Note: the PDK is modified. The flow below ran on ASAP7 with modified .lib files, in which the cells' delays, pin capacitances and power were randomly rescaled. The results are therefore not those of the original ASAP7. The other PDK files (.lef, .gds, wire RC) are unchanged.

==> config.mk <==
export PLATFORM = asap7
export DESIGN_NAME = video_capture_rx_flat
export DESIGN_NICKNAME = d
export VERILOG_FILES = /design/src/rtl/video_rx_pkg.sv /design/src/rtl/video_capture_rx_if.sv /design/src/rtl/video_capture_rx_capture_bitmap.sv /design/src/rtl/video_capture_rx.sv /design/src/flat_wrapper.sv
export SDC_FILE = /design/constraint.sdc
export NUM_CORES = 1
export LEC_CHECK = 0
export BUFFER_PORTS_ARGS = -buffer_cell BUFx4_ASAP7_75t_R
export CAP_MARGIN = 40
export CORE_UTILIZATION = 32
export CORNER = TC
export CTS_BUF_LIST = BUFx2_ASAP7_75t_R BUFx4_ASAP7_75t_R BUFx8_ASAP7_75t_R
export CTS_CLUSTER_DIAMETER = 10
export CTS_CLUSTER_SIZE = 14
export DETAILED_ROUTE_END_ITERATION = 16
export GPL_TIMING_DRIVEN = 0
export HOLD_SLACK_MARGIN = 10.0
export SLEW_MARGIN = 20
export SYNTH_ARGS = -nofsm -noshare
export SYNTH_HDL_FRONTEND = slang
export SYNTH_SLANG_ARGS = --single-unit
export TC_NLDM_LIB_FILES = /design/modified/asap7sc7p5t_AO_RVT_TT_nldm_211120.lib /design/modified/asap7sc7p5t_INVBUF_RVT_TT_nldm_220122.lib /design/modified/asap7sc7p5t_OA_RVT_TT_nldm_211120.lib /design/modified/asap7sc7p5t_SIMPLE_RVT_TT_nldm_211120.lib /design/modified/asap7sc7p5t_SEQ_RVT_TT_nldm_220123.lib
==> constraint.sdc <==
# times in ps, capacitances in fF
create_clock -name clk_pix -period 380 [get_ports clk_pix]
set_clock_uncertainty 5 [all_clocks]
set_input_delay 76 -clock clk_pix [delete_from_list [all_inputs] [get_ports clk_pix]]
set_output_delay 76 -clock clk_pix [all_outputs]
set_load 3 [all_outputs]
==> src/rtl/video_rx_pkg.sv <==
// video_rx_pkg: shared constants and state encoding for the video capture receiver
package video_rx_pkg;
    localparam int H_ACTIVE_480P = 640;
    localparam int V_ACTIVE_480P = 480;
    localparam int WIN_ROW_W = 3;
    localparam int WIN_COL_W = 6;
    typedef logic [1:0] rx_state_t;
    localparam rx_state_t SEEK = 2'd0;
    localparam rx_state_t WAIT = 2'd1;
    localparam rx_state_t ACTIVE = 2'd2;
endpackage

==> src/rtl/video_capture_rx_if.sv <==
// video_capture_rx_if: parallel video bus (syncs, data enable, colour bits)
interface video_capture_rx_if;
    logic hsync, vsync, de, r, g, b;
    modport master(output hsync, vsync, de, r, g, b);
    modport slave(input hsync, vsync, de, r, g, b);
endinterface

==> src/rtl/video_capture_rx_capture_bitmap.sv <==
// capture_bitmap: dual-bank bit store; writes hit the back bank, registered reads the front bank
module capture_bitmap
    import video_rx_pkg::*;
#(
    parameter int WIN_W = 40,
    parameter int WIN_H = 6
)(
    input  logic                 clk,
    input  logic                 rst_n,
    input  logic                 bsel,
    input  logic                 we,
    input  logic                 wr_data,
    input  logic [WIN_ROW_W-1:0] wr_row,
    input  logic [WIN_COL_W-1:0] wr_col,
    input  logic [WIN_ROW_W-1:0] rd_row,
    input  logic [WIN_COL_W-1:0] rd_col,
    output logic                 rd_data
);
    localparam logic [WIN_ROW_W-1:0] ROW_LIM = WIN_ROW_W'(WIN_H);
    localparam logic [WIN_COL_W-1:0] COL_LIM = WIN_COL_W'(WIN_W);
    logic mem [2][WIN_H][WIN_W];
    always_ff @(posedge clk)
        if (we) mem[~bsel][wr_row][wr_col] <= wr_data;
    always_ff @(posedge clk)
        if (!rst_n) rd_data <= 1'b0;
        else rd_data <= (rd_row < ROW_LIM && rd_col < COL_LIM) ? mem[bsel][rd_row][rd_col] : 1'b0;
endmodule

==> src/rtl/video_capture_rx.sv <==
// video_capture_rx: recovers pixel coordinates, checks frame geometry and captures a bitmap window
module video_capture_rx
    import video_rx_pkg::*;
#(
    parameter int H_ACTIVE = H_ACTIVE_480P,
    parameter int V_ACTIVE = V_ACTIVE_480P,
    parameter int WIN_W    = 40,
    parameter int WIN_H    = 6,
    parameter int CNT_W    = 10,
    parameter bit SYNC_ACT = 1'b0
)(
    input  logic                 clk_pix,
    input  logic                 rst_pix_n,
    video_capture_rx_if.slave    vid,
    output logic [CNT_W-1:0]     px,
    output logic [CNT_W-1:0]     py,
    output logic                 px_valid,
    output logic                 locked,
    output logic                 line_err,
    output logic                 frame_done,
    output logic [CNT_W-1:0]     meas_line,
    output logic [CNT_W-1:0]     meas_lines,
    input  logic [WIN_ROW_W-1:0] rd_row,
    input  logic [WIN_COL_W-1:0] rd_col,
    output logic                 rd_data
);
    localparam logic [CNT_W-1:0] ONE = CNT_W'(1);
    localparam logic [CNT_W-1:0] CNT_MAX = '1;
    localparam logic [CNT_W-1:0] H_EXP = CNT_W'(H_ACTIVE);
    localparam logic [CNT_W-1:0] V_EXP = CNT_W'(V_ACTIVE);
    localparam logic [CNT_W-1:0] W_LIM = CNT_W'(WIN_W);
    localparam logic [CNT_W-1:0] H_LIM = CNT_W'(WIN_H);
    logic s1_vs, s2_vs, s1_de, s2_de, s1_r;
    logic vs_rise, de_rise, de_fall, len_bad, eval_bad, frame_bad, bsel, we, swap;
    logic [CNT_W-1:0] x_cnt, y_cnt, x_cur, y_end;
    logic [1:0] good_cnt;
    rx_state_t state;
    assign vs_rise = s1_vs & ~s2_vs;
    assign de_rise = s1_de & ~s2_de;
    assign de_fall = ~s1_de & s2_de;
    assign x_cur = de_rise ? '0 : x_cnt;
    assign len_bad = de_fall && x_cnt != H_EXP;
    // y_end counts a line ending on this cycle, so a coincident vs_rise sees it
    assign y_end = (de_fall && y_cnt != CNT_MAX) ? y_cnt + ONE : y_cnt;
    assign eval_bad = frame_bad | len_bad | (y_end != V_EXP);
    assign swap = vs_rise && state == ACTIVE;
    assign locked = good_cnt == 2'd2;
    assign we = s1_de && x_cur < W_LIM && y_cnt < H_LIM;
    always_ff @(posedge clk_pix) begin
        if (!rst_pix_n) begin
            {s1_vs, s2_vs, s1_de, s2_de, s1_r} <= '0;
            {x_cnt, y_cnt, px, py, meas_line, meas_lines} <= '0;
            {px_valid, line_err, frame_done, frame_bad, bsel} <= '0;
            good_cnt <= 2'd0;
            state <= SEEK;
        end else begin
            s1_vs <= vid.vsync ~^ SYNC_ACT;
            s2_vs <= s1_vs;
            s1_de <= vid.de;
            s2_de <= s1_de;
            s1_r <= vid.r;
            x_cnt <= de_rise ? ONE : (s1_de && x_cnt != CNT_MAX) ? x_cnt + ONE : x_cnt;
            y_cnt <= vs_rise ? '0 : y_end;
            px <= x_cur;
            py <= y_cnt;
            px_valid <= s1_de;
            if (de_fall) meas_line <= x_cnt;
            if (len_bad && locked) line_err <= 1'b1;
            frame_bad <= vs_rise ? 1'b0 : frame_bad | len_bad;
            frame_done <= swap;
            if (swap) begin
                meas_lines <= y_end;
                bsel <= ~bsel;
                good_cnt <= eval_bad ? 2'd0 : locked ? 2'd2 : good_cnt + 2'd1;
            end
            state <= state == SEEK ? (vs_rise ? WAIT : SEEK) :
                     state == WAIT ? (de_rise ? ACTIVE : WAIT) : ACTIVE;
        end
    end
    capture_bitmap #(.WIN_W(WIN_W), .WIN_H(WIN_H)) u_bitmap (
        .clk(clk_pix),
        .rst_n(rst_pix_n),
        .bsel(bsel),
        .we(we),
        .wr_data(s1_r),
        .wr_row(y_cnt[WIN_ROW_W-1:0]),
        .wr_col(x_cur[WIN_COL_W-1:0]),
        .rd_row(rd_row),
        .rd_col(rd_col),
        .rd_data(rd_data)
    );
endmodule

==> src/flat_wrapper.sv <==
// flat-port wrapper written by rule: the top's interface ports become plain ports
module video_capture_rx_flat import video_rx_pkg::*;
#(
    parameter int H_ACTIVE = H_ACTIVE_480P,
    parameter int V_ACTIVE = V_ACTIVE_480P,
    parameter int WIN_W    = 40,
    parameter int WIN_H    = 6,
    parameter int CNT_W    = 10,
    parameter bit SYNC_ACT = 1'b0
)
  (clk_pix, rst_pix_n, px, py, px_valid, locked, line_err, frame_done, meas_line, meas_lines, rd_row, rd_col, rd_data, vid_hsync, vid_vsync, vid_de, vid_r, vid_g, vid_b);
  video_capture_rx_if vid_i ();
  input  logic clk_pix;
  input  logic rst_pix_n;
  output logic [CNT_W-1:0] px;
  output logic [CNT_W-1:0] py;
  output logic px_valid;
  output logic locked;
  output logic line_err;
  output logic frame_done;
  output logic [CNT_W-1:0] meas_line;
  output logic [CNT_W-1:0] meas_lines;
  input  logic [WIN_ROW_W-1:0] rd_row;
  input  logic [WIN_COL_W-1:0] rd_col;
  output logic rd_data;
  input wire logic [$bits(vid_i.hsync)-1:0] vid_hsync;
  input wire logic [$bits(vid_i.vsync)-1:0] vid_vsync;
  input wire logic [$bits(vid_i.de)-1:0] vid_de;
  input wire logic [$bits(vid_i.r)-1:0] vid_r;
  input wire logic [$bits(vid_i.g)-1:0] vid_g;
  input wire logic [$bits(vid_i.b)-1:0] vid_b;
  assign vid_i.hsync = vid_hsync;
  assign vid_i.vsync = vid_vsync;
  assign vid_i.de = vid_de;
  assign vid_i.r = vid_r;
  assign vid_i.g = vid_g;
  assign vid_i.b = vid_b;
  video_capture_rx #(.H_ACTIVE(H_ACTIVE), .V_ACTIVE(V_ACTIVE), .WIN_W(WIN_W), .WIN_H(WIN_H), .CNT_W(CNT_W), .SYNC_ACT(SYNC_ACT)) u_core (.clk_pix(clk_pix), .rst_pix_n(rst_pix_n), .vid(vid_i), .px(px), .py(py), .px_valid(px_valid), .locked(locked), .line_err(line_err), .frame_done(frame_done), .meas_line(meas_line), .meas_lines(meas_lines), .rd_row(rd_row), .rd_col(rd_col), .rd_data(rd_data));
endmodule
==> asap7_excerpts/config.mk <==
# Some lines of asap7/config.mk
# The design's config.mk overrides what is set with ?=.
export DONT_USE_CELLS          = *x1p*_ASAP7* *xp*_ASAP7*
export DONT_USE_CELLS          += SDF* ICG*
export IO_PLACER_H             ?= M4
export IO_PLACER_V             ?= M5
export PLACE_DENSITY ?= 0.60
export MIN_ROUTING_LAYER       ?= M2
export MIN_CLK_ROUTING_LAYER   ?= M4
export MAX_ROUTING_LAYER       ?= M7
==> asap7_excerpts/tech.lef <==
# Some lines of asap7/lef/asap7_tech_1x_201209.lef
LAYER M2
  TYPE ROUTING ;
  DIRECTION HORIZONTAL ;
  WIDTH 0.018 ;
  PITCH 0.045 0.036 ;
END M2
LAYER M3
  TYPE ROUTING ;
  DIRECTION VERTICAL ;
  PITCH 0.036 ;
  WIDTH 0.018 ;
END M3
LAYER M4
  TYPE ROUTING ;
  DIRECTION HORIZONTAL ;
  PITCH 0.048 ;
  WIDTH 0.024 ;
END M4
LAYER M5
  TYPE ROUTING ;
  DIRECTION VERTICAL ;
  PITCH 0.048 ;
  WIDTH 0.024 ;
END M5
LAYER M6
  TYPE ROUTING ;
  DIRECTION HORIZONTAL ;
  PITCH 0.064 ;
  WIDTH 0.032 ;
END M6
LAYER M7
  TYPE ROUTING ;
  DIRECTION VERTICAL ;
  PITCH 0.064 ;
  WIDTH 0.032 ;
  TYPE ROUTING ;
  DIRECTION VERTICAL ;
END M7
# Some lines of asap7/lef/asap7sc7p5t_28_R_1x_220121a.lef
SITE asap7sc7p5t
  CLASS CORE ;
  SIZE 0.054 BY 0.270 ;
END asap7sc7p5t
==> asap7_excerpts/setRC.tcl <==
# Some lines of asap7/setRC.tcl
# kohm/um and fF/um, for estimates until the routed wires are extracted.
set_layer_rc -layer M2 -resistance 4.62311E-02 -capacitance 1.84542E-01
set_layer_rc -layer M3 -resistance 3.63251E-02 -capacitance 1.53955E-01
set_layer_rc -layer M4 -resistance 2.03083E-02 -capacitance 1.89434E-01
set_layer_rc -layer M5 -resistance 1.93005E-02 -capacitance 1.71593E-01
set_layer_rc -layer M6 -resistance 1.18619E-02 -capacitance 1.76146E-01
set_layer_rc -layer M7 -resistance 1.25311E-02 -capacitance 1.47030E-01
set_wire_rc -signal -resistance 3.23151E-02 -capacitance 1.73323E-01
set_wire_rc -clock -resistance 5.13971E-02 -capacitance 1.44549E-01
==> asap7_excerpts/modified/cells.lib <==
/* modified .lib: these are not the original PDK's values */
/* An excerpt, not the whole library; the values are the modified ones that the flow read. It holds,
   for a selection of cell families, the type with the most total area after synthesis (run 1). It
   also covers part of the worst setup path after synthesis (run 1). Some of that path's arcs have
   their delay table, with only the index points near the path's slews and loads. Where several
   tables fit an arc's edges, the slowest sets its delay; tables that set no delay on this path are
   left out. The other tables are samples, cut to their first index points. Units and nominal
   conditions, the same in each file, are given once. Everything else is left out. */
/* /design/modified/asap7sc7p5t_AO_RVT_TT_nldm_211120.lib (modified) */
library (asap7sc7p5t_AO_RVT_TT_nldm_211120) {
  delay_model : table_lookup;
  capacitive_load_unit (1,ff);
  leakage_power_unit : "1pW";
  time_unit : "1ps";
  voltage_unit : "1V";
  input_threshold_pct_fall : 50;
  input_threshold_pct_rise : 50;
  nom_voltage : 0.7;
  output_threshold_pct_fall : 50;
  output_threshold_pct_rise : 50;
  slew_lower_threshold_pct_fall : 10;
  slew_lower_threshold_pct_rise : 10;
  slew_upper_threshold_pct_fall : 90;
  slew_upper_threshold_pct_rise : 90;
  lu_table_template (delay_template_7x7_x1) {
    variable_1 : input_net_transition;
    variable_2 : total_output_net_capacitance;
  }
  cell (AO21x1_ASAP7_75t_R) {
    area : 0.08748;
    leakage_power () {
      value : 99.4931;
    }
    pin (Y) {
      direction : output;
      function : "(A1 * A2) + (B)";
      max_capacitance : 46.08;
    }
    pin (A1) {
      direction : input;
      capacitance : 0.533784;
      rise_capacitance : 0.533784;
      fall_capacitance : 0.52558;
    }
    pin (A2) {
      direction : input;
      capacitance : 0.547219;
      rise_capacitance : 0.547219;
      fall_capacitance : 0.546826;
    }
    pin (B) {
      direction : input;
      capacitance : 0.547908;
      rise_capacitance : 0.54193;
      fall_capacitance : 0.547908;
    }
  }
  cell (AO22x1_ASAP7_75t_R) {
    area : 0.13122;
    pin (Y) {
      direction : output;
      function : "(A1 * A2) + (B1 * B2)";
      max_capacitance : 46.08;
      timing () {
        related_pin : "B1";
        timing_sense : positive_unate;
        timing_type : combinational;
        when : "(!A1 * A2 * B2)";
        cell_fall (delay_template_7x7_x1) {
          index_1 ("5, 10");
          index_2 ("0.72, 1.44, 2.88");
          values ( \
            "23.0483, 26.1282, 31.312", \
            "24.303, 27.3802, 32.573" \
          );
        }
      }
    }
    pin (A1) {
      direction : input;
      capacitance : 0.358355;
      rise_capacitance : 0.358355;
      fall_capacitance : 0.357827;
    }
    pin (A2) {
      direction : input;
      capacitance : 0.392233;
      rise_capacitance : 0.388089;
      fall_capacitance : 0.392233;
    }
    pin (B1) {
      direction : input;
      capacitance : 0.381055;
      rise_capacitance : 0.381055;
      fall_capacitance : 0.375925;
    }
    pin (B2) {
      direction : input;
      capacitance : 0.406504;
      rise_capacitance : 0.406504;
      fall_capacitance : 0.406309;
    }
  }
}
/* /design/modified/asap7sc7p5t_INVBUF_RVT_TT_nldm_220122.lib (modified) */
library (asap7sc7p5t_INVBUF_RVT_TT_nldm_211120) {
  lu_table_template (delay_template_7x7_x1) {
    variable_1 : input_net_transition;
    variable_2 : total_output_net_capacitance;
  }
  cell (BUFx2_ASAP7_75t_R) {
    area : 0.0729;
    leakage_power () {
      value : 189.632;
    }
    pin (Y) {
      direction : output;
      function : "A";
      max_capacitance : 92.16;
    }
    pin (A) {
      direction : input;
      capacitance : 0.577021;
      rise_capacitance : 0.577021;
      fall_capacitance : 0.576968;
    }
  }
  cell (BUFx6f_ASAP7_75t_R) {
    area : 0.1458;
    pin (Y) {
      direction : output;
      function : "A";
      max_capacitance : 184.32;
      timing () {
        related_pin : "A";
        timing_sense : positive_unate;
        timing_type : combinational;
        cell_fall (delay_template_7x7_x1) {
          index_1 ("5, 10");
          index_2 ("5.76, 11.52");
          values ( \
            "14.4834, 17.4913", \
            "15.949, 18.9629" \
          );
        }
      }
    }
    pin (A) {
      direction : input;
      capacitance : 1.2991;
      rise_capacitance : 1.29783;
      fall_capacitance : 1.2991;
    }
  }
  cell (INVx1_ASAP7_75t_R) {
    area : 0.04374;
    leakage_power () {
      value : 36.8343;
    }
    pin (Y) {
      direction : output;
      function : "!A";
      max_capacitance : 46.08;
    }
    pin (A) {
      direction : input;
      capacitance : 0.557935;
      rise_capacitance : 0.557935;
      fall_capacitance : 0.557682;
    }
  }
  cell (INVx3_ASAP7_75t_R) {
    area : 0.0729;
    pin (Y) {
      direction : output;
      function : "!A";
      max_capacitance : 92.16;
      timing () {
        related_pin : "A";
        timing_sense : negative_unate;
        timing_type : combinational;
        cell_fall (delay_template_7x7_x1) {
          index_1 ("5, 10, 20");
          index_2 ("1.44, 2.88, 5.76");
          values ( \
            "3.76862, 4.95403, 7.32593", \
            "4.82296, 6.25922, 8.6127", \
            "6.28955, 8.24085, 11.2277" \
          );
        }
      }
    }
    pin (A) {
      direction : input;
      capacitance : 1.59017;
      rise_capacitance : 1.58917;
      fall_capacitance : 1.59017;
    }
  }
}
/* /design/modified/asap7sc7p5t_OA_RVT_TT_nldm_211120.lib (modified) */
library (asap7sc7p5t_OA_RVT_TT_nldm_211120) {
  lu_table_template (delay_template_7x7_x1) {
    variable_1 : input_net_transition;
    variable_2 : total_output_net_capacitance;
  }
  power_lut_template (power_template_7x7_x1) {
    variable_1 : input_transition_time;
    variable_2 : total_output_net_capacitance;
  }
  cell (OA211x2_ASAP7_75t_R) {
    area : 0.11664;
    pin (Y) {
      direction : output;
      function : "(A1 * B * C) + (A2 * B * C)";
      max_capacitance : 92.16;
      timing () {
        related_pin : "B";
        timing_sense : positive_unate;
        timing_type : combinational;
        when : "(A1 * A2 * C)";
        cell_fall (delay_template_7x7_x1) {
          index_1 ("10, 20");
          index_2 ("1.44, 2.88");
          values ( \
            "26.5215, 29.4322", \
            "28.8978, 31.7945" \
          );
        }
      }
    }
    pin (A1) {
      direction : input;
      capacitance : 0.42464;
      rise_capacitance : 0.420317;
      fall_capacitance : 0.42464;
    }
    pin (A2) {
      direction : input;
      capacitance : 0.44971;
      rise_capacitance : 0.449486;
      fall_capacitance : 0.44971;
    }
    pin (B) {
      direction : input;
      capacitance : 0.342616;
      rise_capacitance : 0.342616;
      fall_capacitance : 0.337168;
    }
    pin (C) {
      direction : input;
      capacitance : 0.351875;
      rise_capacitance : 0.351875;
      fall_capacitance : 0.344395;
    }
  }
  cell (OA21x2_ASAP7_75t_R) {
    area : 0.10206;
    leakage_power () {
      value : 216.943;
    }
    pin (Y) {
      direction : output;
      function : "(A1 * B) + (A2 * B)";
      max_capacitance : 92.16;
      internal_power () {
        related_pin : "B";
        when : "(!A1 * A2)";
        rise_power (power_template_7x7_x1) {
          index_1 ("5, 10");
          index_2 ("1.44, 2.88, 5.76");
          values ( \
            "0.217973, 0.228506, 0.239193", \
            "0.213326, 0.223542, 0.234502" \
          );
        }
      }
    }
    pin (A1) {
      direction : input;
      capacitance : 0.482575;
      rise_capacitance : 0.476016;
      fall_capacitance : 0.482575;
    }
    pin (A2) {
      direction : input;
      capacitance : 0.508855;
      rise_capacitance : 0.508014;
      fall_capacitance : 0.508855;
    }
    pin (B) {
      direction : input;
      capacitance : 0.498209;
      rise_capacitance : 0.498209;
      fall_capacitance : 0.491647;
    }
  }
  cell (OAI22x1_ASAP7_75t_R) {
    area : 0.1458;
    pin (Y) {
      direction : output;
      function : "(!A1 * !A2) + (!B1 * !B2)";
      max_capacitance : 46.08;
      timing () {
        related_pin : "B1";
        timing_sense : negative_unate;
        timing_type : combinational;
        when : "(A1 * A2 * !B2)";
        cell_rise (delay_template_7x7_x1) {
          index_1 ("5, 10, 20, 40");
          index_2 ("0.72, 1.44, 2.88");
          values ( \
            "8.75441, 10.7978, 14.8477", \
            "9.71827, 11.767, 15.838", \
            "11.5716, 13.6677, 17.7618", \
            "14.4521, 16.9314, 21.4725" \
          );
        }
      }
    }
    pin (A1) {
      direction : input;
      capacitance : 0.931135;
      rise_capacitance : 0.917171;
      fall_capacitance : 0.931135;
    }
    pin (A2) {
      direction : input;
      capacitance : 1.05113;
      rise_capacitance : 1.05113;
      fall_capacitance : 1.04947;
    }
    pin (B1) {
      direction : input;
      capacitance : 0.851511;
      rise_capacitance : 0.85005;
      fall_capacitance : 0.851511;
    }
    pin (B2) {
      direction : input;
      capacitance : 0.975957;
      rise_capacitance : 0.975957;
      fall_capacitance : 0.962481;
    }
  }
}
/* /design/modified/asap7sc7p5t_SIMPLE_RVT_TT_nldm_211120.lib (modified) */
library (asap7sc7p5t_SIMPLE_RVT_TT_nldm_211120) {
  lu_table_template (delay_template_7x7_x1) {
    variable_1 : input_net_transition;
    variable_2 : total_output_net_capacitance;
  }
  power_lut_template (power_template_7x7_x1) {
    variable_1 : input_transition_time;
    variable_2 : total_output_net_capacitance;
  }
  cell (AND3x1_ASAP7_75t_R) {
    area : 0.08748;
    leakage_power () {
      value : 72.5472;
    }
    pin (Y) {
      direction : output;
      function : "(A * B * C)";
      max_capacitance : 46.08;
      timing () {
        related_pin : "A";
        timing_sense : positive_unate;
        timing_type : combinational;
        cell_rise (delay_template_7x7_x1) {
          index_1 ("5, 10");
          index_2 ("0.72, 1.44");
          values ( \
            "13.361, 15.6682", \
            "14.1514, 16.4875" \
          );
        }
      }
      internal_power () {
        related_pin : "C";
        rise_power (power_template_7x7_x1) {
          index_1 ("5, 10, 20");
          index_2 ("0.72, 1.44");
          values ( \
            "0.0759583, 0.0792718", \
            "0.0734605, 0.0766221", \
            "0.0697781, 0.0726466" \
          );
        }
      }
    }
    pin (A) {
      direction : input;
      capacitance : 0.560267;
      rise_capacitance : 0.559647;
      fall_capacitance : 0.560267;
    }
    pin (B) {
      direction : input;
      capacitance : 0.525364;
      rise_capacitance : 0.525364;
      fall_capacitance : 0.514046;
    }
    pin (C) {
      direction : input;
      capacitance : 0.524675;
      rise_capacitance : 0.524675;
      fall_capacitance : 0.512313;
    }
  }
  cell (NAND2x1_ASAP7_75t_R) {
    area : 0.08748;
    leakage_power () {
      value : 83.9367;
    }
    pin (Y) {
      direction : output;
      function : "(!A) + (!B)";
      max_capacitance : 46.08;
      timing () {
        related_pin : "A";
        timing_sense : negative_unate;
        timing_type : combinational;
        cell_rise (delay_template_7x7_x1) {
          index_1 ("5, 10, 20");
          index_2 ("0.72, 1.44");
          values ( \
            "9.85825, 12.6742", \
            "11.4879, 14.3963", \
            "14.9632, 17.8168" \
          );
        }
      }
    }
    pin (A) {
      direction : input;
      capacitance : 0.861459;
      rise_capacitance : 0.861459;
      fall_capacitance : 0.829955;
    }
    pin (B) {
      direction : input;
      capacitance : 0.861588;
      rise_capacitance : 0.860293;
      fall_capacitance : 0.861588;
    }
  }
  cell (NOR2x1_ASAP7_75t_R) {
    area : 0.08748;
    leakage_power () {
      value : 101.758;
    }
    pin (Y) {
      direction : output;
      function : "(!A * !B)";
      max_capacitance : 46.08;
      timing () {
        related_pin : "A";
        timing_sense : negative_unate;
        timing_type : combinational;
        cell_rise (delay_template_7x7_x1) {
          index_1 ("5, 10");
          index_2 ("0.72, 1.44");
          values ( \
            "5.98252, 7.79102", \
            "6.95173, 8.77451" \
          );
        }
      }
    }
    pin (A) {
      direction : input;
      capacitance : 0.971319;
      rise_capacitance : 0.934831;
      fall_capacitance : 0.971319;
    }
    pin (B) {
      direction : input;
      capacitance : 0.986665;
      rise_capacitance : 0.986665;
      fall_capacitance : 0.984269;
    }
  }
  cell (OR3x1_ASAP7_75t_R) {
    area : 0.08748;
    leakage_power () {
      value : 74.0899;
    }
    pin (Y) {
      direction : output;
      function : "(A) + (B) + (C)";
      max_capacitance : 46.08;
    }
    pin (A) {
      direction : input;
      capacitance : 0.502783;
      rise_capacitance : 0.502783;
      fall_capacitance : 0.501;
    }
    pin (B) {
      direction : input;
      capacitance : 0.470103;
      rise_capacitance : 0.460482;
      fall_capacitance : 0.470103;
    }
    pin (C) {
      direction : input;
      capacitance : 0.470346;
      rise_capacitance : 0.459827;
      fall_capacitance : 0.470346;
    }
  }
  cell (OR4x1_ASAP7_75t_R) {
    area : 0.10206;
    pin (Y) {
      direction : output;
      function : "(A) + (B) + (C) + (D)";
      max_capacitance : 46.08;
      timing () {
        related_pin : "B";
        timing_sense : positive_unate;
        timing_type : combinational;
        cell_fall (delay_template_7x7_x1) {
          index_1 ("5, 10");
          index_2 ("0.72, 1.44, 2.88");
          values ( \
            "33.3079, 37.2541, 43.6679", \
            "34.2945, 38.251, 44.6482" \
          );
        }
      }
    }
    pin (A) {
      direction : input;
      capacitance : 0.506749;
      rise_capacitance : 0.506749;
      fall_capacitance : 0.503623;
    }
    pin (B) {
      direction : input;
      capacitance : 0.469077;
      rise_capacitance : 0.459913;
      fall_capacitance : 0.469077;
    }
    pin (C) {
      direction : input;
      capacitance : 0.46561;
      rise_capacitance : 0.456475;
      fall_capacitance : 0.46561;
    }
    pin (D) {
      direction : input;
      capacitance : 0.482147;
      rise_capacitance : 0.471573;
      fall_capacitance : 0.482147;
    }
  }
  cell (OR5x1_ASAP7_75t_R) {
    area : 0.11664;
    pin (Y) {
      direction : output;
      function : "(A) + (B) + (C) + (D) + (E)";
      max_capacitance : 46.08;
      timing () {
        related_pin : "D";
        timing_sense : positive_unate;
        timing_type : combinational;
        cell_fall (delay_template_7x7_x1) {
          index_1 ("10, 20");
          index_2 ("0.72, 1.44, 2.88");
          values ( \
            "44.4511, 48.8585, 55.8948", \
            "46.4114, 50.8014, 57.862" \
          );
        }
      }
    }
    pin (A) {
      direction : input;
      capacitance : 0.439162;
      rise_capacitance : 0.439162;
      fall_capacitance : 0.438002;
    }
    pin (B) {
      direction : input;
      capacitance : 0.399217;
      rise_capacitance : 0.389433;
      fall_capacitance : 0.399217;
    }
    pin (C) {
      direction : input;
      capacitance : 0.397805;
      rise_capacitance : 0.38774;
      fall_capacitance : 0.397805;
    }
    pin (D) {
      direction : input;
      capacitance : 0.398341;
      rise_capacitance : 0.388485;
      fall_capacitance : 0.398341;
    }
    pin (E) {
      direction : input;
      capacitance : 0.430052;
      rise_capacitance : 0.419483;
      fall_capacitance : 0.430052;
    }
  }
  cell (XNOR2x2_ASAP7_75t_R) {
    area : 0.16038;
    leakage_power () {
      value : 210.518;
    }
    pin (Y) {
      direction : output;
      function : "(A * B) + (!A * !B)";
      max_capacitance : 92.16;
      timing () {
        related_pin : "A";
        timing_sense : positive_unate;
        timing_type : combinational;
        when : "B";
        cell_rise (delay_template_7x7_x1) {
          index_1 ("5, 10, 20");
          index_2 ("1.44, 2.88");
          values ( \
            "19.6628, 22.9812", \
            "20.6995, 24.0175", \
            "22.7182, 26.0251" \
          );
        }
      }
    }
    pin (A) {
      direction : input;
      capacitance : 1.06019;
      rise_capacitance : 1.05555;
      fall_capacitance : 1.06019;
    }
    pin (B) {
      direction : input;
      capacitance : 1.02498;
      rise_capacitance : 1.02498;
      fall_capacitance : 0.910989;
    }
  }
}
/* /design/modified/asap7sc7p5t_SEQ_RVT_TT_nldm_220123.lib (modified) */
library (asap7sc7p5t_SEQ_RVT_TT_nldm_220123) {
  lu_table_template (delay_template_7x7) {
    variable_1 : input_net_transition;
    variable_2 : total_output_net_capacitance;
  }
  power_lut_template (passive_power_template_7x1) {
    variable_1 : input_transition_time;
  }
  cell (DFFHQNx1_ASAP7_75t_R) {
    area : 0.2916;
    leakage_power () {
      value : 186.087;
    }
    pin (QN) {
      direction : output;
      function : "IQN";
      max_capacitance : 46.08;
      timing () {
        related_pin : "CLK";
        timing_sense : non_unate;
        timing_type : rising_edge;
        cell_rise (delay_template_7x7) {
          index_1 ("5, 10");
          index_2 ("0.72, 1.44");
          values ( \
            "37.0396, 40.8892", \
            "38.4029, 42.2569" \
          );
        }
      }
    }
    pin (CLK) {
      direction : input;
      capacitance : 0.408273;
      rise_capacitance : 0.408042;
      fall_capacitance : 0.408273;
      internal_power () {
        when : "(!D * !QN)";
        fall_power (passive_power_template_7x1) {
          index_1 ("5, 10");
          values ( \
            "0.45907, 0.456324" \
          );
        }
      }
    }
    pin (D) {
      direction : input;
      capacitance : 0.480587;
      rise_capacitance : 0.480587;
      fall_capacitance : 0.477907;
    }
    ff (IQN,IQNN) {
      clocked_on : "CLK";
      next_state : "!D";
    }
  }
}
# results with the modified .lib
# ---- Use of the excerpt's cells after synthesis (run 1)
# cell_type count area_um2
set synth_cells_by_type {}
lappend synth_cells_by_type {DFFHQNx1 555 161.838}
lappend synth_cells_by_type {OA21x2 485 49.499}
lappend synth_cells_by_type {AND3x1 509 44.527}
lappend synth_cells_by_type {NOR2x1 508 44.440}
lappend synth_cells_by_type {BUFx2 365 26.608}
lappend synth_cells_by_type {AO21x1 187 16.359}
lappend synth_cells_by_type {OA211x2 110 12.830}
lappend synth_cells_by_type {NAND2x1 127 11.110}
lappend synth_cells_by_type {INVx1 146 6.386}
lappend synth_cells_by_type {OR3x1 39 3.412}
lappend synth_cells_by_type {AO22x1 17 2.231}
lappend synth_cells_by_type {XNOR2x2 13 2.085}
lappend synth_cells_by_type {OR4x1 9 0.919}
lappend synth_cells_by_type {OR5x1 5 0.583}
lappend synth_cells_by_type {OAI22x1 3 0.437}
lappend synth_cells_by_type {BUFx6f 2 0.292}
lappend synth_cells_by_type {INVx3 1 0.073}
lappend synth_cells_by_type {{other types (22)} 431 45.402}
lappend synth_cells_by_type {total 3512 429.031}

# ---- Slew, load and delay along the worst setup path after synthesis (run 1)
# Ideal clock, no wire load.
dict set report synth_launch {
  path_kind {input-to-reg}
  port_arrival_ps 76.0
}
# cell_type arc edge_in_out input_slew_ps fanout output_load_fF cell_delay_ps t_out_ps
set synth_arcs {}
lappend synth_arcs {BUFx6f A->Y rise->rise 0.0 10 6.58 12.8 88.8}
lappend synth_arcs {INVx3 A->Y rise->fall 11.1 2 1.88 5.4 94.2}
lappend synth_arcs {BUFx6f A->Y fall->fall 5.5 10 5.80 14.6 108.9}
lappend synth_arcs {AO21x1 A2->Y fall->fall 9.0 1 0.49 17.8 126.6}
lappend synth_arcs {AO222x2 A2->Y fall->fall 7.9 1 0.40 38.2 164.9}
lappend synth_arcs {OR5x1 D->Y fall->fall 11.2 1 0.34 42.3 207.2}
lappend synth_arcs {OA211x2 B->Y fall->fall 12.9 1 0.38 25.1 232.3}
lappend synth_arcs {AO22x1 B1->Y fall->fall 8.6 1 0.47 22.9 255.1}
lappend synth_arcs {OR4x1 B->Y fall->fall 9.0 1 0.85 34.8 290.0}
lappend synth_arcs {OAI22x1 B1->Y fall->rise 14.5 1 0.48 9.9 299.8}
dict set report synth_path_end {
  t_arrival_ps 299.8
  t_required_ps 358.9
  setup_slack_ps 59.0
}

# results with the modified .lib
==> metrics.cfg, run 1 <==
[worst_setup_path]
cp-endpoint=u_core.u_bitmap.rd_data
r2r.worst_path.cells=10
crit_fanout=10
criticalPathCategory=reg -> reg
arrival_ps=439
rr_endpoint=u_core.u_bitmap.rd_data
r2r_setup_slack_ps=-1
cp-start-kind=register
worst_ep_required_time_ps=438
critPathCaptureType=register

[sta]
grt_setup_unrepaired=no
worstMarginPinSlew_ps=117.7
hold_viol=0
layout_setup_ws_ps=-1.131
layout_min_cycle_time_ps=381.1
fmax_ghz=2.624
period_share_pct=100.3
finalSetupViolations=1
slew_headroom_pct=63.20
slew_violations=0

[run]
maxCapViolCount=0

[detailed_routing]
first_iter_violations=821
drc=0
wire_per_inst_um=4.495
first_pass_iters=4
ant_nets=0
wirelength_mm=17.80
via_per_inst=9.205
vias=36440

[floorplan]
die_width_um=38.62
dieArea_um2=1491
dieHeight_um=38.62
ios=62
rows=135
fp.coreArea_um2=1333
initial_utilization_pct=32.20

[global_route]
gr-total-overflow=0
grt_usage_pct=13.73
use_m4_pct=7.882
grtUsagem3_pct=25.45
grt_pass1_wl_mm=22.93
grt_max_degree=15
grt_most_used_layer=M2
grt_pass1_vias=28950
grt_use_m2_pct=30.22

[yosys]
ys.flop_type=DFFHQNx1
ys_warn_count=1
syn_nets=3529
syn_inst=3512
ys_types=39
synthTopCellsByArea=DFFHQNx1 38%, OA21x2 12%, AND3x1 10%, NOR2x1 10%, BUFx2 6.2%
post-synth-top-area-cell=DFFHQNx1
netlist_area_um2=429.0
seq_area_frac_synth_pct=37.72
ys_ff_latch=555
synth_area_per_cell_um2=0.1222
ys_async_sr_fraction_pct=0
synth_top_area_share_pct=37.72

[hold_path]
worst_hold_path.num_cells=2
hp-class=in -> reg

[clocking]
cts_tree=done
clock_latency_ps=75
htree_num_levels=2
clockBufferDepth=3
cts.clk_slew.worst_paths_ps=14
root_buffer=BUFx8
numCtsBuffers=45
clkSinkCount=555

[power]
peakVddDrop_mv=2.300
power.density_nw_per_um2=5749
power_leakage_uw=0.4740
power_uw=2605

[finish]
layoutNonFillerInstCount=3959
drive_above_1_share_pct=38.66
final_nets=3634
antenna_cells=0
n_fill_cell=6373
design_area_um2=453.2
final_util_pct=34.01
syn_to_final_growth_pct=5.631

[outcome]
failed_checks=setup timing
status=complete, but fails checks

[placed_design]
place_hpwl_mm=11.68
gp_congestion=0.6573
dp.cells=3906
place_area_um2=444.6
port_buffers=56

## cell families after synthesis
logic type / count (synthesis) / synth area share [%]
flops: 555 / 37.72
xor+xnor: 14 / 0.5233
compound gates: 922 / 23.06
simple gates: 1501 / 30.80
buf+inv: 520 / 7.898
## layer usage
layer / wire, µm / vias to the layer above / part of all wire (%)
M1: - / 12060 / -
M2: 5972 / 20070 / 34
M3: 7774 / 3662 / 44
M4: 3138 / 568 / 18
M5: 762 / 69 / 4.3
M6: 97 / 15 / 0.55
M7: 49 / - / 0.28
## cell usage after synthesis (all sizes together), types with 4 or more instances
library cell,count
OR3,39
OR5,5
OAI21,22
AO222,4
DFFHQN,555
INV,148
OA21,485
NAND2,127
NOR2,508
AO211,5
AO22,17
OR4,9
OA31,5
AND2,246
OA33,11
AND3,509
XNOR2,13
OR2,34
BUF,372
AND4,19
AO221,27
AOI22,11
AOI211,7
AOI21,15
AO32,8
OA211,110
AO21,187
## sequential cells by signal, summed over array words and instances, names as in the netlist, named ones only
| name | count |
|---|---|
| u_core.u_bitmap.mem | 480 |
| u_core.meas_line | 10 |
| u_core.meas_lines | 10 |
| u_core.px | 10 |
| u_core.py | 10 |
| u_core.x_cnt | 10 |
| u_core.y_cnt | 10 |
| u_core.good_cnt | 2 |
| u_core.state | 2 |
| u_core.bsel | 1 |
| u_core.frame_bad | 1 |
| u_core.frame_done | 1 |
| u_core.line_err | 1 |
| u_core.px_valid | 1 |
| u_core.s1_de | 1 |
| u_core.s1_r | 1 |
| u_core.s1_vs | 1 |
| u_core.s2_vs | 1 |
| u_core.u_bitmap.rd_data | 1 |
## layout by cell type, fill, tap and decap left out, types with 39 or more instances in the layout
master / instances
AND2x2: 246
AND3x1: 509
AO21x1: 187
BUFx2: 367
BUFx4: 56
BUFx8: 47
DFFHQNx1: 555
INVx1: 148
NAND2x1: 127
NOR2x1: 508
OA211x2: 110
OA21x2: 485
OR3x1: 39
## worst min-delay path by stage
stage	startpoint	end	slack (ps)
floorplan	u_core.frame_bad	u_core.frame_bad	35
global placement	u_core.line_err	u_core.line_err	38
detailed placement	u_core.frame_bad	u_core.frame_bad	37
CTS	vid_r	u_core.s1_r	11
global route	vid_r	u_core.s1_r	12
finish	vid_r	u_core.s1_r	16
## report_power, final
| part | internal [µW] | switching (µW) | total (µW) | leakage (µW) |
|---|---|---|---|---|
| combinational | 66.7 | 172 | 240 | 0.363 |
| clock | 416 | 548 | 964 | 0.0157 |
| sequential | 1400 | 5.42 | 1400 | 0.0956 |
## repair_timing
action / 4_1_cts / 5_1_grt
hold endpoints to repair: 2 / 0
hold buffers: 2 / 0
setup buffers: 0 / 0
gates resized for setup: 0 / 0
endpoints found under the setup margin: 0 / 0
## critical path, stage by stage, from the launching register on
cell and delay, ps:
DFFHQNx1 42, BUFx4f 20, INVx2 17, BUFx2 38, BUFx2 44, AO21x1 31
AO221x1 30, OA211x2 27, OR3x1 32, AO32x1 40, OAI22x1 15
## per-stage QoR
stage / setup WS (ps) / hold WS [ps] / TNS [ps]
after floorplan: 59.01 / 34.84 / 0
after global placement: -17.27 / 37.60 / -17.27
after detailed placement: -16.96 / 37.27 / -16.96
after CTS: 17.52 / 10.56 / 0
after global routing: 8.142 / 11.90 / 0
final: -1.131 / 15.57 / -1.131
## final cells by class
| cell class | instances | area (µm²) | area share, % |
|---|---|---|---|
| tap | 338 | 9.856 | 2.175 |
| inverter | 148 | 6.517 | 1.438 |
| multi-input combinational | 2437 | 233.3 | 51.48 |
| timing repair buffer | 58 | 5.861 | 1.293 |
| sequential | 555 | 161.8 | 35.71 |
| buffer | 372 | 27.37 | 6.039 |
| clock inverter | 4 | 0.2187 | 0.04826 |
| clock buffer | 47 | 8.223 | 1.814 |
No activity file was read; power rests on OpenSTA's default activity.
==> run 2, diff against run 1 <==
ABC_AREA = 1   (was not set)
# results with the modified .lib
==> run 2 against run 1 <==
- the run now ends clean
- synthesized area rose by 22%
- die area rose by 21%
- flip-flop and latch count did not move
- utilization fell by 0.12 points
- via count rose by 22%
- critical path type unchanged
- highest routed layer unchanged
==> metrics.cfg, run 2 <==
[outcome]
status=finished, final reports clean

[power]
power.density_nw_per_um2=5053
power_leakage_uw=0.5564
peakVddDrop_mv=2.918
power_uw=2786

[clocking]
numCtsBuffers=48
postCtsSetupRepairBufs=0
root_buffer=BUFx8
clockBufferDepth=3
cts.clk_slew.worst_paths_ps=14
clkSinkCount=555
clock_latency_ps=78
cts_tree=done
htree_num_levels=2

[run]
maxCapViolCount=0

[detailed_routing]
drc=0
first_iter_violations=981
wire_per_inst_um=4.066
wirelength_mm=20.90
first_pass_iters=4
ant_nets=0
vias=44350
via_per_inst=8.628

[sta]
finalSetupViolations=0
worstMarginPinSlew_ps=136.5
layout_min_cycle_time_ps=293.6
period_share_pct=77.26
slew_headroom_pct=57.34
hold_viol=0
fmax_ghz=3.406
finalSetupTns_ps=0
grt_setup_unrepaired=no
slew_violations=0

[yosys]
syn_nets=4664
synth_area_per_cell_um2=0.1129
ys_async_sr_fraction_pct=0
seq_area_frac_synth_pct=30.85
ys_types=28
ys_ff_latch=555
synth_top_area_share_pct=30.85
yosysMostFrequentCell=NOR2x1
ys_warn_count=1
syn_inst=4647
ys.flop_type=DFFHQNx1
synthTopCellsByArea=DFFHQNx1 31%, NOR2x1 20%, AND4x1 9.7%, AND3x1 9.0%, OAI21x1 5.3%
netlist_area_um2=524.6
synth.top_cells.by_count=1209 x NOR2x1, 585 x INVx1, 555 x DFFHQNx1
post-synth-top-area-cell=DFFHQNx1

[worst_setup_path]
r2r.worst_path.cells=13
worst_ep_required_time_ps=441
crit_fanout=10
arrival_ps=355
critPathCaptureType=register
r2r_setup_slack_ps=86
criticalPathCategory=reg -> reg
cp-start-kind=register

[floorplan]
rows=149
ios=62
dieArea_um2=1805
die_width_um=42.49
initial_utilization_pct=32.24
fp.coreArea_um2=1627
dieHeight_um=42.49

[finish]
antenna_cells=0
n_fill_cell=8043
layout_commonest_cell=NOR2x1
syn_to_final_growth_pct=5.114
final_util_pct=33.89
final_nets=4772
layout_common_cells=1209 x NOR2x1, 585 x INVx1, 555 x DFFHQNx1, 542 x AND3x1, 496 x AND4x1
largest_reg_flops=480
regMostFlops=u_core.u_bitmap.mem
drive_above_1_share_pct=19.84

[global_route]
gr-total-overflow=0
grt_pass1_vias=36350
grt_pass1_wl_mm=27.25
grt_usage_pct=13.25
grt_max_degree=15

[placed_design]
port_buffers=54
place_hpwl_mm=15.97
gp_congestion=0.7257

[hold_path]
worst_hold_path.num_cells=2
hp-class=in -> reg

-- run 2: kinds of logic (layout without fill, tap and decap cells) --
group | after synthesis | after routing | share of synthesized area [%]
AO/OA/AOI/OAI | 512 | 512 | 11.04
AND/OR/NAND/NOR | 2530 | 2530 | 45.14
buffers and inverters | 1044 | 1164 | 12.79
XOR/XNOR | 6 | 6 | 0.1834
flip-flops | 555 | 555 | 30.85
-- run 2: where the power goes --
part	switching, µW	total, µW	internal, µW
registers	8.54	1410	1400
logic	209	321	111
clock network	584	1050	468
-- run 2: final cells by class --
class                   count  area (µm²)  share of cell area [%]
multi-input cells        3048       295.7                   53.62
flip-flops and latches    555       161.8                   29.35
plain buffers             456       41.31                   7.491
inverters                 588       25.76                   4.672
well taps                 373       10.88                   1.973
clock buffers              52       9.098                   1.650
repair buffers             58       5.803                   1.052
clock inverters            10       1.050                  0.1904
-- run 2: timing repair --
action,CTS,global route
resized for setup,0,0
endpoints found under the hold margin,3,0
hold buffers,4,0
-- run 2: worst paths after layout --
kind	startpoint	end
max	register	u_core.u_bitmap.rd_data
min	rst_pix_n	u_core.frame_done
max reg2reg	register	u_core.u_bitmap.rd_data
min reg2reg	u_core.s1_vs	u_core.s2_vs
-- run 2: metal layers --
layer | GRT usage (%) | wire length [µm] | vias to the layer above
M1 | - | - | 15240
M2 | 28.96 | 7024 | 24290
M3 | 26.72 | 9876 | 4190
M4 | 4.746 | 2873 | 572
M5 | 4.010 | 1029 | 38
M6 | 0.07510 | 33 | 16
M7 | 0.2752 | 59 | -
-- run 2: worst max-delay path, stage by stage, from the launching register on --
cell	delay, ps
DFFHQNx1	42
BUFx4f	20
BUFx2	37
BUFx3	38
AOI211x1	28
OAI21x1	13
OAI21x1	10
OAI21x1	12
NOR2x1	8
OAI21x1	13
NOR2x1	9
INVx1	9
AOI21x1	10
NOR2x1	11
-- run 2: metrics by stage --
step | hold slack, ps | cell area [µm²] | setup WS (ps) | std cells
after CTS | 13.42 | 551.4 | 97.82 | 5140
after detailed placement | 36.16 | 540.9 | 42.00 | 5074
after floorplan | 34.54 | 524.6 | 129.1 | 4647
final | 22.85 | 551.4 | 86.41 | 5140
after global placement | 36.01 | 540.9 | 41.30 | 5074
after global routing | 15.85 | 551.4 | 80.92 | 5140
==> run 3, diff against run 2 <==
ABC_AREA = 0   (was 1)
clock period = 290 ps   (was 380 ps; I/O delays follow)
# results with the modified .lib
==> run 3 against run 2 <==
- the run now ends with setup timing unresolved
- utilization up 0.53 points
- maximum frequency down 12%
- first-iteration DRC count down 8.6%
- clock power up 25%
- hold slack worse by 2.9 ps
- register-to-register slack worse by 130 ps
==> metrics.cfg, run 3 (synthesized netlist as in run 1, its figures left out) <==
[finish]
final_nets=3650
syn_to_final_growth_pct=6.899
ff_latch_area_um2=161.9
antenna_cells=0
largest_reg_flops=480
regMostFlops=u_core.u_bitmap.mem
n_fill_cell=6436
multi_input_area_um2=233.8
drive_above_1_share_pct=39.28
layout_common_cells=554 x DFFHQNx1, 509 x AND3x1, 508 x NOR2x1, 485 x OA21x2, 313 x BUFx2
layout_commonest_cell=DFFHQNx1
layoutNonFillerInstCount=3976

[clocking]
htree_num_levels=2
root_buffer=BUFx8
cts.clk_slew.worst_paths_ps=13
clockBufferDepth=3
clock_latency_ps=77
clkSinkCount=555
cts_tree=done
numCtsBuffers=46

[worst_setup_path]
cp-start-kind=register
crit_path_top_delay_cell=OR5x1
critPathBufInv=3
arrival_ps=388
critPathCaptureType=register
cp_common_cell=BUFx6f
cp.depth=9
r2r.worst_path.cells=9
crit_fanout=10
path_cells=BUFx6f -> BUFx6f -> BUFx6f -> OA211x2 -> OR5x1 -> OA211x2 -> AO22x2 -> OR4x1 -> OAI22x1
crit_family=compound AO/OA/AOI/OAI gates
critPathMaxStageDelay_ps=54
worst_ep_required_time_ps=345
criticalPathCategory=reg -> reg

[sta]
worstMarginPinSlew_ps=122.4
hold_viol=0
finalSetupViolations=1
slew_headroom_pct=61.76
grt_setup_unrepaired=yes
layout_min_cycle_time_ps=333.0
layout_setup_ws_ps=-43.05
slew_violations=0
period_share_pct=114.8
fmax_ghz=3.003

[placed_design]
place_hpwl_mm=11.75
dp.cells=3906
port_buffers=56
gp_congestion=0.6732

[floorplan]
initial_utilization_pct=32.20
dieArea_um2=1491
die_width_um=38.62
dieHeight_um=38.62
ios=62
fp.coreArea_um2=1333
rows=135

[detailed_routing]
first_pass_iters=5
wirelength_mm=18.00
vias=37040
dr.max_layer_used=M7
wire_per_inst_um=4.528
first_iter_violations=897
route.m4.wl_mm=3.036
drc=0
wl_m3_mm=8.006
wl_m2_mm=6.056
ant_nets=0
via_per_inst=9.317

[outcome]
status=complete, but fails checks
failed_checks=setup timing

[global_route]
grt_pass1_wl_mm=23.11
gr-total-overflow=0
grt_pass1_vias=29100
grt_usage_pct=13.85
grt_max_degree=15

[hold_path]
hp-class=in -> reg
worst_hold_path.num_cells=4

[run]
maxCapViolCount=0

[power]
power.density_nw_per_um2=7569
peakVddDrop_mv=3.702
power_leakage_uw=0.4929
power_uw=3471

run 3: path summary, 6_finish.rpt:
| path | from | end | slack (ps) |
|---|---|---|---|
| max | register | u_core.u_bitmap.rd_data | -43 |
| min | vid_de | u_core.s1_de | 20 |
| max reg2reg | register | u_core.u_bitmap.rd_data | -43 |
| min reg2reg | u_core.line_err | u_core.line_err | 38 |
run 3: layout make-up:
class | count | area share, %
Clock buffer | 50 | 1.907
Timing Repair Buffer | 74 | 1.577
Buffer | 371 | 6.552
Tap cell | 338 | 2.149
Sequential cell | 555 | 35.29
Multi-Input combinational cell | 2437 | 50.99
Clock inverter | 3 | 0.09537
Inverter | 148 | 1.443
run 3: tightest hold or removal path: cells and delay by family:
family	cells	cell delay [ps]
and+or+nand+nor	1	10
buffers and inverters	3	44
run 3: timing repair:
action	4_1_cts	5_1_grt
hold endpoints to repair	8	0
pin swaps	13	12
hold buffers	10	0
setup endpoints to repair	424	119
gates resized for setup	97	29
gates cloned	0	2
setup buffers	4	2
run 3: power breakdown:
group	internal [µW]	total, µW	switching, µW
logic	92.9	322	228
registers	1830	1840	7.33
clock network	581	1310	731
total	2500	3470	967
run 3: per-layer routing:
metal | global-route usage (%) | vias to the layer above
M1 | - | 12090
M2 | 31.01 | 20410
M3 | 26.23 | 3853
M4 | 6.854 | 579
M5 | 3.586 | 90
M6 | 0.5502 | 14
M7 | 0.1191 | -
run 3: through the flow:
step           TNS, ps  util, %  instance area, µm²  hold WS (ps)  setup WS (ps)
6_report        -43.05    34.42               458.6         19.95         -43.05
5_1_grt         -37.19    34.42               458.6         14.06         -37.19
4_1_cts         -31.32    34.33               457.5         11.64         -31.32
3_5_place_dp     -3303    33.38               444.7         37.95         -82.53
3_3_place_gp     -2670    33.38               444.7         37.29         -82.66
2_1_floorplan   -2.936        -               429.2         34.84         -2.936
